[config.mk]
export PLATFORM = ihp-sg13g2
export DESIGN_NAME = iob_reg_rr_arb_flat
export DESIGN_NICKNAME = d
export VERILOG_FILES = /design/src/rtl/iob_reg_rr_arb_pkg.sv /design/src/rtl/iob_reg_rr_arb_if.sv /design/src/rtl/iob_reg_r.sv /design/src/rtl/iob_reg_rr_arb_pick.sv /design/src/rtl/iob_reg_rr_arb.sv /design/src/flat_wrapper.sv
export SDC_FILE = /design/constraint.sdc
export NUM_CORES = 1
export LEC_CHECK = 0
export BUFFER_PORTS_ARGS = -buffer_cell sg13g2_buf_2
export CORE_MARGIN = 20
export CORE_UTILIZATION = 48
export CTS_CLUSTER_SIZE = 5
export DETAILED_ROUTE_END_ITERATION = 8
export GPL_ROUTABILITY_DRIVEN = 1
export GPL_TIMING_DRIVEN = 0
export PLACE_DENSITY = 0.83
export SKIP_LAST_GASP = 1
export SLEW_MARGIN = 20
export SYNTH_ARGS = -nofsm -noshare
export SYNTH_HDL_FRONTEND = slang
export SYNTH_HIERARCHICAL = 1
export SYNTH_SLANG_ARGS = --single-unit
[constraint.sdc]
create_clock -name clk_i -period 1.4 [get_ports clk_i]
set_input_delay 0.35 -clock clk_i [delete_from_list [all_inputs] [get_ports clk_i]]
set_output_delay 0.35 -clock clk_i [all_outputs]
set_load 0.1 [all_outputs]
[src/rtl/iob_reg_rr_arb_pkg.sv]
// Shared types and helpers for the round-robin register arbiter.
package iob_reg_rr_arb_pkg;

    typedef enum logic {
        IDLE  = 1'b0,
        OWNED = 1'b1
    } state_e;

    // Index width for an N-entry requester vector, never narrower than 1 bit.
    function automatic int unsigned idx_w(input int unsigned n);
        return (n > 1) ? $clog2(n) : 1;
    endfunction

endpackage

[src/rtl/iob_reg_rr_arb_if.sv]
// Requester-side bus of the round-robin register arbiter.
interface iob_reg_rr_arb_if #(
    parameter int N_REQ  = 4,
    parameter int DATA_W = 32
) ();
    import iob_reg_rr_arb_pkg::*;

    localparam int IDX_W = idx_w(N_REQ);

    logic [N_REQ-1:0]        req_valid_i;
    logic [N_REQ-1:0]        req_lock_i;
    logic [N_REQ*DATA_W-1:0] req_data_i;
    logic [N_REQ-1:0]        req_ready_o;
    logic [IDX_W-1:0]        grant_idx_o;
    logic                    busy_o;
    logic [DATA_W-1:0]       data_o;
    logic                    update_o;

    modport master (
        output req_valid_i, req_lock_i, req_data_i,
        input  req_ready_o, grant_idx_o, busy_o, data_o, update_o
    );

    modport slave (
        input  req_valid_i, req_lock_i, req_data_i,
        output req_ready_o, grant_idx_o, busy_o, data_o, update_o
    );

endinterface

[src/rtl/iob_reg_r.sv]
// Plain register with async reset, clock enable and synchronous clear.
module iob_reg_r #(
    parameter int                DATA_W  = 1,
    parameter logic [DATA_W-1:0] RST_VAL = '0
) (
    input  logic              clk_i,
    input  logic              arst_i,
    input  logic              cke_i,
    input  logic              rst_i,
    input  logic [DATA_W-1:0] data_i,
    output logic [DATA_W-1:0] data_o
);
    logic [DATA_W-1:0] data_d;
    logic [DATA_W-1:0] data_q;

    // Synchronous clear wins over the incoming value.
    always_comb begin
        data_d = rst_i ? RST_VAL : data_i;
    end

    // Storage, frozen while the clock enable is low.
    always_ff @(posedge clk_i or posedge arst_i) begin
        if (arst_i) begin
            data_q <= RST_VAL;
        end else if (cke_i) begin
            data_q <= data_d;
        end
    end

    assign data_o = data_q;

endmodule

[src/rtl/iob_reg_rr_arb_pick.sv]
// Rotating-priority picker: first valid index at or after ptr_i, wrapping.
module iob_reg_rr_arb_pick
    import iob_reg_rr_arb_pkg::*;
#(
    parameter int N_REQ = 4,
    localparam int IDX_W = idx_w(N_REQ)
) (
    input  logic [N_REQ-1:0] valid_i,
    input  logic [IDX_W-1:0] ptr_i,
    output logic             found_o,
    output logic [IDX_W-1:0] idx_o
);
    // Scan N_REQ positions starting at the pointer; the first hit wins.
    always_comb begin
        int unsigned k;
        logic        hit;
        logic [IDX_W-1:0] sel;
        k   = 0;
        hit = 1'b0;
        sel = '0;
        for (int unsigned i = 0; i < N_REQ; i++) begin
            k = (32'(ptr_i) + i) % N_REQ;
            if (!hit && valid_i[IDX_W'(k)]) begin
                hit = 1'b1;
                sel = IDX_W'(k);
            end
        end
        found_o = hit;
        idx_o   = sel;
    end

endmodule

[src/rtl/iob_reg_rr_arb.sv]
// Round-robin write arbiter sharing one holding register between N_REQ
// requesters, with locked multi-cycle ownership.
// Optional: define IOB_REG_RR_ARB_TIMEOUT_EN to force-release a locked owner
// after TIMEOUT idle owned cycles.
module iob_reg_rr_arb
    import iob_reg_rr_arb_pkg::*;
#(
    parameter int                N_REQ   = 4,
    parameter int                DATA_W  = 32,
    parameter logic [DATA_W-1:0] RST_VAL = '0,
    parameter int                TIMEOUT = 16
) (
    input  logic             clk_i,
    input  logic             arst_n_i,
    input  logic             cke_i,
    input  logic             rst_i,
    iob_reg_rr_arb_if.slave  bus
);
    localparam int IDX_W = idx_w(N_REQ);

    if (N_REQ < 2 || TIMEOUT < 1) begin : g_cfg_check
        $error("iob_reg_rr_arb: N_REQ must be >= 2 and TIMEOUT >= 1");
    end

    state_e           state_q, state_d;
    logic [IDX_W-1:0] ptr_q, ptr_d;
    logic [IDX_W-1:0] grant_q, grant_d;
    logic             update_q, update_d;

    logic             pick_found;
    logic [IDX_W-1:0] pick_idx;
    logic [IDX_W-1:0] ptr_next;
    logic             transfer;
    logic [N_REQ-1:0] ready;
    logic [DATA_W-1:0] data_in;
    logic [DATA_W-1:0] data_cur;
    logic             arst;

`ifdef IOB_REG_RR_ARB_TIMEOUT_EN
    localparam int CNT_W = $clog2(TIMEOUT + 1);
    logic [CNT_W-1:0] cnt_q, cnt_d;
`endif

    iob_reg_rr_arb_pick #(
        .N_REQ (N_REQ)
    ) u_pick (
        .valid_i (bus.req_valid_i),
        .ptr_i   (ptr_q),
        .found_o (pick_found),
        .idx_o   (pick_idx)
    );

    assign ptr_next = (grant_q == IDX_W'(N_REQ - 1)) ? '0 : grant_q + 1'b1;
    assign transfer = (state_q == OWNED) && bus.req_valid_i[grant_q] && cke_i;
    assign data_in  = transfer ? bus.req_data_i[grant_q*DATA_W +: DATA_W] : data_cur;
    assign arst     = ~arst_n_i;

    iob_reg_r #(
        .DATA_W  (DATA_W),
        .RST_VAL (RST_VAL)
    ) u_data_reg (
        .clk_i  (clk_i),
        .arst_i (arst),
        .cke_i  (cke_i),
        .rst_i  (rst_i),
        .data_i (data_in),
        .data_o (data_cur)
    );

    // Only the current owner sees ready, and only while the clock is enabled.
    always_comb begin
        ready = '0;
        if (state_q == OWNED) begin
            ready[grant_q] = cke_i;
        end
    end

    // Next-state, pointer, grant and strobe; rst_i overrides everything.
    always_comb begin
        state_d  = state_q;
        ptr_d    = ptr_q;
        grant_d  = grant_q;
        update_d = 1'b0;
`ifdef IOB_REG_RR_ARB_TIMEOUT_EN
        cnt_d    = cnt_q;
`endif
        case (state_q)
            IDLE: begin
                if (pick_found) begin
                    grant_d = pick_idx;
                    state_d = OWNED;
`ifdef IOB_REG_RR_ARB_TIMEOUT_EN
                    cnt_d   = '0;
`endif
                end
            end
            OWNED: begin
                if (transfer) begin
                    update_d = 1'b1;
`ifdef IOB_REG_RR_ARB_TIMEOUT_EN
                    cnt_d    = '0;
`endif
                    if (!bus.req_lock_i[grant_q]) begin
                        state_d = IDLE;
                        ptr_d   = ptr_next;
                    end
                end else if (!bus.req_lock_i[grant_q]) begin
                    state_d = IDLE;
                    ptr_d   = ptr_next;
`ifdef IOB_REG_RR_ARB_TIMEOUT_EN
                end else if (cnt_q == CNT_W'(TIMEOUT - 1)) begin
                    state_d = IDLE;
                    ptr_d   = ptr_next;
                    cnt_d   = '0;
                end else begin
                    cnt_d   = cnt_q + 1'b1;
`endif
                end
            end
            default: state_d = IDLE;
        endcase
        if (rst_i) begin
            state_d  = IDLE;
            ptr_d    = '0;
            grant_d  = '0;
            update_d = 1'b0;
`ifdef IOB_REG_RR_ARB_TIMEOUT_EN
            cnt_d    = '0;
`endif
        end
    end

    // Control state registers, frozen while the clock enable is low.
    always_ff @(posedge clk_i or negedge arst_n_i) begin
        if (!arst_n_i) begin
            state_q  <= IDLE;
            ptr_q    <= '0;
            grant_q  <= '0;
            update_q <= 1'b0;
`ifdef IOB_REG_RR_ARB_TIMEOUT_EN
            cnt_q    <= '0;
`endif
        end else if (cke_i) begin
            state_q  <= state_d;
            ptr_q    <= ptr_d;
            grant_q  <= grant_d;
            update_q <= update_d;
`ifdef IOB_REG_RR_ARB_TIMEOUT_EN
            cnt_q    <= cnt_d;
`endif
        end
    end

    assign bus.req_ready_o = ready;
    assign bus.grant_idx_o = grant_q;
    assign bus.busy_o      = (state_q == OWNED);
    assign bus.data_o      = data_cur;
    assign bus.update_o    = update_q;

endmodule

[src/flat_wrapper.sv]
// flat-port wrapper written by rule: the top's interface ports become plain ports
module iob_reg_rr_arb_flat import iob_reg_rr_arb_pkg::*;
#(
    parameter int                N_REQ   = 4,
    parameter int                DATA_W  = 32,
    parameter logic [DATA_W-1:0] RST_VAL = '0,
    parameter int                TIMEOUT = 16
)
  (clk_i, arst_n_i, cke_i, rst_i, bus_req_valid_i, bus_req_lock_i, bus_req_data_i, bus_req_ready_o, bus_grant_idx_o, bus_busy_o, bus_data_o, bus_update_o);
  iob_reg_rr_arb_if #(.N_REQ(N_REQ), .DATA_W(DATA_W)) bus_i ();
  input  logic clk_i;
  input  logic arst_n_i;
  input  logic cke_i;
  input  logic rst_i;
  input wire logic [$bits(bus_i.req_valid_i)-1:0] bus_req_valid_i;
  input wire logic [$bits(bus_i.req_lock_i)-1:0] bus_req_lock_i;
  input wire logic [$bits(bus_i.req_data_i)-1:0] bus_req_data_i;
  output wire logic [$bits(bus_i.req_ready_o)-1:0] bus_req_ready_o;
  output wire logic [$bits(bus_i.grant_idx_o)-1:0] bus_grant_idx_o;
  output wire logic [$bits(bus_i.busy_o)-1:0] bus_busy_o;
  output wire logic [$bits(bus_i.data_o)-1:0] bus_data_o;
  output wire logic [$bits(bus_i.update_o)-1:0] bus_update_o;
  assign bus_i.req_valid_i = bus_req_valid_i;
  assign bus_i.req_lock_i = bus_req_lock_i;
  assign bus_i.req_data_i = bus_req_data_i;
  assign bus_req_ready_o = bus_i.req_ready_o;
  assign bus_grant_idx_o = bus_i.grant_idx_o;
  assign bus_busy_o = bus_i.busy_o;
  assign bus_data_o = bus_i.data_o;
  assign bus_update_o = bus_i.update_o;
  iob_reg_rr_arb #(.N_REQ(N_REQ), .DATA_W(DATA_W), .RST_VAL(RST_VAL), .TIMEOUT(TIMEOUT)) u_core (.clk_i(clk_i), .arst_n_i(arst_n_i), .cke_i(cke_i), .rst_i(rst_i), .bus(bus_i));
endmodule
==> results.tsv, run 1 <==
stage	metric	value	unit
grt	grt ovf	0	
critical_path	worst-path fanout max	6	
placed_design	placed inst area	7130	µm²
power_and_ir_drop	share of total power in sequential cells	46.7	%
timing	Hold WS	0.272	ns
synth	Yosys cell types	27	
clock_network	clk slew on worst S/H paths	0.04	ns
timing	Final Max Tran Viols	0	
timing	skew final	0.00497	ns
power_and_ir_drop	total power	3.53	mW
die	die height	145	µm
detailed_routing	drt first pass iters	4	
power_and_ir_drop	leakage	266	nW
grt	number of global-route vias before repair	2894	
critical_path	worst r2r src	u_core/bus.grant_idx_o[0]	
power_and_ir_drop	Clk pwr share	15.7	%
timing	RSZ-0062 raised after global routing	yes	
finish	Fillers	479	
clock_network	Root Driver	buf_4	
grt	first-pass GRT wire length	22800	µm
finish	final core occ	70.6	%
timing	final setup vio count	0	
die	num ports	180	
job	max-cap viol count	0	
finish	area grow syn2layout	42.1	%
clock_network	CTS Buffer Depth	2	
critical_path	crit path capture	bus_req_ready_o[0]	
synth	register area share after synthesis	34.9	%
critical_path	crit path capture type	output pin	
outcome	outcome	complete, no violations	
clock_network	Hold-fix buffers, CTS	0	
power_and_ir_drop	switching share of power	27.8	%
synth	Mapped Cells	242	
clock_network	TritonCTS clock tree	built	
finish	most frequent cells in the layout	181 x buf_2, 36 x mux2_1, 35 x dfrbpq_1	
timing	part of the cycle the worst path needs	96.1	%
critical_path	Worst Path Arrival	1.00	ns
synth	main area contributors after synthesis	dfrbpq_1 35%, mux4_1 23%, mux2_1 12%, a21o_1 7.9%, nor2b_1 5.6%	
timing	Worst slew margin	90.2	%
synth	Post-Syn Area per Cell	22.0	µm²
die	total core area	10700	µm²
finish	share of post-route cells with drive strength above 1	47.3	%
detailed_routing	via count	2801	
min_path	worst hold-check path type	input pin to register	
power_and_ir_drop	Max VDD drop	0.00830	V
timing	setup TNS	0	ns
critical_path	Slowest-stage cell, CP	dfrbpq_2	
critical_path	CP delay by family, top	buffers and inverters	
clock_network	Num CTS Buffers	9	
detailed_routing	DR WL/cell	33.1	µm
timing	Least-Margin Pin Slew	0.245	ns
synth	flip-flop and latch count after synthesis	38	
timing	fmax	743	MHz
placed_design	GPL Wtd Cong	0.611	
detailed_routing	DR vias/cell	6.00	
grt	largest net degree at the start of global routing	9	
grt	initial antenna violation count	0	
detailed_routing	Remaining DRCs	0	
grt	GRT Resource Usage Total	9.78	%
detailed_routing	initial drt markers	183	
critical_path	Critical path origin	u_core/bus.grant_idx_o[0]	
critical_path	largest stage delay on the critical path	0.21	ns
synth	post-synth top area cell	dfrbpq_1	
timing	max-fanout violation count	0	
critical_path	R2R Setup Slk	0.06	ns
critical_path	worst path cell trace	buf_16 > nand3b_1 > buf_2 > nor2_2 > buf_8	
power_and_ir_drop	Cell Int Power	2.55	mW
die	Die ar.	21100	µm²
finish	most common cell after layout, fill and taps aside	buf_2	
critical_path	crit path launch type	register	
critical_path	CP required	1.05	ns
critical_path	reg2reg end	u_core/u_data_reg/data_o[12]	
critical_path	Levels on crit path	5	
clock_network	# clock sinks	38	
clock_network	htree depth	3	
detailed_routing	Routed WL	15400	µm
critical_path	Buf+Inv Stages, Crit Path	3	
die	Rows	27	
critical_path	Setup CP Type	register to output pin	
synth	Mapped Area	5330	µm²
power_and_ir_drop	P per Cell Area	466	nW/µm²
placed_design	Port Buffers	178	
finish	nets@finish	602	
die	Tapcells	0	
power_and_ir_drop	Comb pwr share	37.6	%
placed_design	DP HPWL	12900	µm
synth	Synth warnings	6	
power_and_ir_drop	P_sw	981	µW
finish	n_diodes	0	
die	die width	145	µm
synth	Yosys top cell area share	34.9	%
clock_network	Skew-Pair Late Insertion Delay	0.23	ns
finish	multi-input logic area	2990	µm²
finish	Sequential Area	1870	µm²
die	Starting Density	49.7	%
critical_path	Reg2Reg Depth	7	
timing	Fin. Hold Viols	0	
min_path	hold path depth	2	
timing	Final Critical Period	1.35	ns
detailed_routing	Routed Antenna Nets	0	
finish	design area	7580	µm²
synth	Syn Nets	382	
## cells in the mapped netlist
library cell,count
a21o_1,33
a21oi_1,8
a221oi_1,1
a22oi_1,3
and2_1,2
and3_1,2
buf_1,4
buf_16,4
buf_2,4
buf_4,1
buf_8,7
dfrbpq_1,38
dlygate4sd2_1,1
inv_1,9
mux2_1,36
mux4_1,32
nand2_1,1
nand2b_1,5
nand3_1,2
nand3b_1,1
nor2_1,5
nor2b_1,33
nor2b_2,1
o21ai_1,5
or2_1,2
or4_1,1
xnor2_1,1
## cells by family after synthesis
family	share of synthesized area, %
flip-flops	34.9
XOR/XNOR	0.272
multiplexers	35.1
AND/OR/NAND/NOR	9.53
AO/OA/AOI/OAI	11.0
buffers and inverters	9.19
## how the worst min path moves through the flow
stage	startpoint	endpoint	slack, ns
detailed placement	u_core/u_data_reg/data_o[30]	u_core/u_data_reg/data_o[30]	0.30
global route	cke_i	u_core/ptr_q[1]	0.25
global placement	u_core/u_data_reg/data_o[30]	u_core/u_data_reg/data_o[30]	0.29
floorplan	u_core/ptr_q[0]	u_core/ptr_q[0]	0.29
finish	cke_i	u_core/ptr_q[1]	0.27
CTS	cke_i	u_core/ptr_q[1]	0.27
## routing by layer
metal   track usage [%]  routed length (µm)  up-vias
Metal1                -                   -     1417
Metal4            0.196                 486        0
Metal3             12.9                5920       97
Metal2             28.0                9040     1287
Metal5                0                   0        -
## flip-flops by register name (all words and copies together), names as in the netlist
signal	cells
u_core/bus.busy_o	1
u_core/bus.update_o	1
u_core/bus.grant_idx_o	2
u_core/ptr_q	2
u_core/u_data_reg/data_o	32
## layout make-up
cell class	instances	area share (%)
inverter	9	0.647
clock buffer	14	2.20
multi-input combinational	174	39.5
clock inverter	2	0.144
buffer	19	5.22
sequential	38	24.6
timing repair buffer	211	27.6
## metrics by stage
step / worst slack [ns] / cells
final: 0.0549 / 467
after global routing: -0.00772 / 467
after CTS: -0.00598 / 462
after detailed placement: -0.538 / 443
after global placement: -0.157 / 420
after floorplan: -0.00657 / 242
## power groups by stage
stage	Clock [mW]	Sequential [mW]	Combinational, mW
floorplan	0	1.95	0.646
global placement	0	1.66	1.22
detailed placement	0	1.66	1.27
CTS	0.556	1.65	1.31
global route	0.600	1.65	1.39
finish	0.553	1.65	1.33
## worst register-to-register path, stage delays in order (launching register included)
cell and delay (ns):
dfrbpq_2 0.22, buf_16 0.08, buf_1 0.09, buf_1 0.14
buf_1 0.25, mux4_1 0.20, mux2_1 0.14, a21o_1 0.12
## what timing repair did
item,4_1_cts,5_1_grt
pin swaps,2,3
setup endpoints to repair,37,22
cloned,0,0
setup buffers,4,6
gates resized for setup,35,4
No activity file was read; power rests on OpenSTA's default activity.
==> inputs of run 2 (changes only) <==
--- a/config.mk
+++ b/config.mk
@@ -6,6 +6,7 @@
 export NUM_CORES = 1
 export LEC_CHECK = 0
 export BUFFER_PORTS_ARGS = -buffer_cell sg13g2_buf_2
+export CORE_ASPECT_RATIO = 1.25
 export CORE_MARGIN = 20
 export CORE_UTILIZATION = 48
 export CTS_CLUSTER_SIZE = 5
==> run 2 against run 1 <==
Worst hold slack improved by 0.029 ns. Worst setup slack improved by 0.0072 ns. Sequential cell count unchanged. Final cell count decreased by 1.1%. Utilization decreased by 0.23 points. Sequential power about the same. Die area increased by 0.24%. First-iteration DRC count increased by 1.1%.
==> results.tsv, run 2 (synthesized netlist as in run 1, its figures left out) <==
stage	metric	value	unit	change
critical_path	Worst Path Arrival	0.99	ns	about the same
die	num ports	180		unchanged
clock_network	CTS Buffer Depth	2		unchanged
finish	most common cell after layout, fill and taps aside	buf_2		
timing	Final Critical Period	1.34	ns	-0.00717 ns
critical_path	R2R Setup Slk	0.08	ns	+0.02 ns
critical_path	CP required	1.05	ns	about the same
placed_design	placed inst area	7130	µm²	unchanged
detailed_routing	Remaining DRCs	0		unchanged
detailed_routing	initial drt markers	185		+1.1%
finish	nets@finish	597		-0.83%
critical_path	largest stage delay on the critical path	0.22	ns	about the same
detailed_routing	Metal3 WL post-DR	6140	µm	+3.8%
critical_path	crit path launch type	register		
critical_path	worst path cell trace	buf_8 > buf_16 > buf_8 > buf_8 > nor2_2 > buf_8		
critical_path	worst-path fanout max	8		+2
finish	Final Non-Filler Cells	462		-1.1%
detailed_routing	drt first pass iters	4		unchanged
placed_design	dpl ws	-0.525	ns	+0.0133 ns
timing	fmax	747	MHz	+0.54%
die	die height	158	µm	+8.6%
power_and_ir_drop	leakage	263	nW	-1.4%
critical_path	most used cell, CP	buf_8		
die	Tapcells	0		unchanged
finish	n_diodes	0		unchanged
critical_path	crit path capture type	output pin		
power_and_ir_drop	P per Cell Area	467	nW/µm²	+0.36%
timing	Least-Margin Pin Slew	0.260	ns	+0.0155 ns
clock_network	# clock sinks	38		unchanged
finish	most frequent cells in the layout	181 x buf_2, 36 x mux2_1, 35 x dfrbpq_1		
die	total core area	10700	µm²	-0.56%
clock_network	Skew-Pair Late Insertion Delay	0.23	ns	about the same
job	max-cap viol count	0		unchanged
placed_design	GPL Wtd Cong	0.574		-6.0%
power_and_ir_drop	Max VDD drop	0.00556	V	-33%
finish	area grow syn2layout	40.9	%	
detailed_routing	DR vias/cell	5.71		-4.8%
timing	max-fanout violation count	0		unchanged
detailed_routing	top routing layer used	Metal4		
die	die width	134	µm	-7.7%
timing	Worst slew margin	89.6	%	-0.62 points
detailed_routing	via count	2638		-5.8%
clock_network	TritonCTS clock tree	built		
placed_design	Placed Instances	443		unchanged
clock_network	Num CTS Buffers	9		unchanged
grt	largest net degree at the start of global routing	9		unchanged
die	Rows	30		+11%
critical_path	Slowest-stage cell, CP	dfrbpq_2		
finish	share of post-route cells with drive strength above 1	47.8	%	+0.51 points
outcome	outcome	complete, no violations		
clock_network	Root Driver	buf_4		
timing	final setup margin	0.0621	ns	+0.00717 ns
die	Die ar.	21200	µm²	+0.24%
grt	initial antenna violation count	0		unchanged
die	Starting Density	50.0	%	+0.28 points
grt	grt ovf	0		unchanged
detailed_routing	wl on Metal2	8720	µm	-3.5%
power_and_ir_drop	total power	3.51	mW	-0.53%
detailed_routing	Metal4 wire len	423	µm	-13%
finish	Fillers	487		+1.7%
critical_path	crit path capture	bus_req_ready_o[1]		
detailed_routing	DR WL/cell	33.1	µm	about the same
timing	final setup vio count	0		unchanged
placed_design	Port Buffers	178		unchanged
critical_path	Setup CP Type	register to output pin		
grt	first-pass GRT wire length	21500	µm	-5.5%
critical_path	reg2reg end	u_core/u_data_reg/data_o[12]		
critical_path	Reg2Reg Depth	7		unchanged
grt	number of global-route vias before repair	2841		-1.8%
min_path	worst hold-check path type	input pin to register		
detailed_routing	Routed Antenna Nets	0		unchanged
clock_network	clk slew on worst S/H paths	0.04	ns	about the same
grt	GRT Resource Usage Total	9.62	%	-0.16 points
critical_path	Critical path origin	u_core/bus.grant_idx_o[1]		
finish	design area	7510	µm²	-0.89%
timing	skew final	0.00445	ns	-0.000513 ns
timing	Final Max Tran Viols	0		unchanged
timing	part of the cycle the worst path needs	95.6	%	-0.51 points
critical_path	worst r2r src	u_core/bus.grant_idx_o[1]		
placed_design	DP HPWL	13000	µm	+0.88%
detailed_routing	Routed WL	15300	µm	-1.0%
finish	Largest register FFs	32		unchanged
timing	RSZ-0062 raised after global routing	yes		
clock_network	htree depth	3		unchanged
timing	Fin. Hold Viols	0		unchanged
-- run 2: cell types whose count changed in the layout (fill, tap and decap cells not counted), sizes merged --
cell	delta
buf	-5
-- run 2: worst max-delay path, delay by kind of cell (launching register included) --
family / cells / cell delay (ns)
buffers and inverters: 5 / 0.47
flip-flops: 1 / 0.22
AND/OR/NAND/NOR: 1 / 0.07
-- run 2: cell type report --
class	count	area [µm²]	share of cell area, %
plain buffers	19	396	5.27
clock buffers	14	167	2.22
flip-flops and latches	38	1870	24.9
clock inverters	2	10.9	0.145
repair buffers	206	2030	27.0
inverters	9	49.0	0.652
multi-input cells	174	2990	39.9
-- run 2: metrics by stage --
step / util [%] / hold slack [ns] / TNS (ns)
2_1_floorplan: - / 0.285 / -0.124
3_3_place_gp: 65.3 / 0.288 / -5.64
3_5_place_dp: 66.9 / 0.293 / -15.93
4_1_cts: 70.3 / 0.291 / -0.00517
5_1_grt: 70.4 / 0.282 / -0.0115
6_report: 70.4 / 0.301 / 0
-- run 2: timing repair --
| action | 4_1_cts | 5_1_grt |
|---|---|---|
| hold buffers | 0 | 0 |
| gates resized for setup | 34 | 4 |
| setup buffers | 4 | 1 |
| pin swaps | 3 | 2 |
| endpoints found under the setup margin | 39 | 17 |
-- run 2: report_power, final --
part / switching, mW / internal, mW
logic: 0.655 / 0.655
clock network: 0.271 / 0.280
registers: 0.0492 / 1.60
total: 0.975 / 2.53
-- run 2: how the worst min path moves through the flow --
stage,from,cells past startpoint,slack [ns],endpoint
2_1_floorplan,u_core/ptr_q[0],2,0.29,u_core/ptr_q[0]
3_3_place_gp,u_core/u_data_reg/data_o[30],2,0.29,u_core/u_data_reg/data_o[30]
3_5_place_dp,u_core/u_data_reg/data_o[30],2,0.29,u_core/u_data_reg/data_o[30]
4_1_cts,cke_i,3,0.29,u_core/bus.update_o
5_1_grt,cke_i,3,0.28,u_core/bus.update_o
6_report,cke_i,3,0.30,u_core/bus.update_o
-- run 2: layer usage --
metal   global-route usage (%)  vias up
Metal1                       -     1400
Metal2                    26.0     1179
Metal3                    13.9       59
Metal4                   0.251        0
Metal5                       0        -
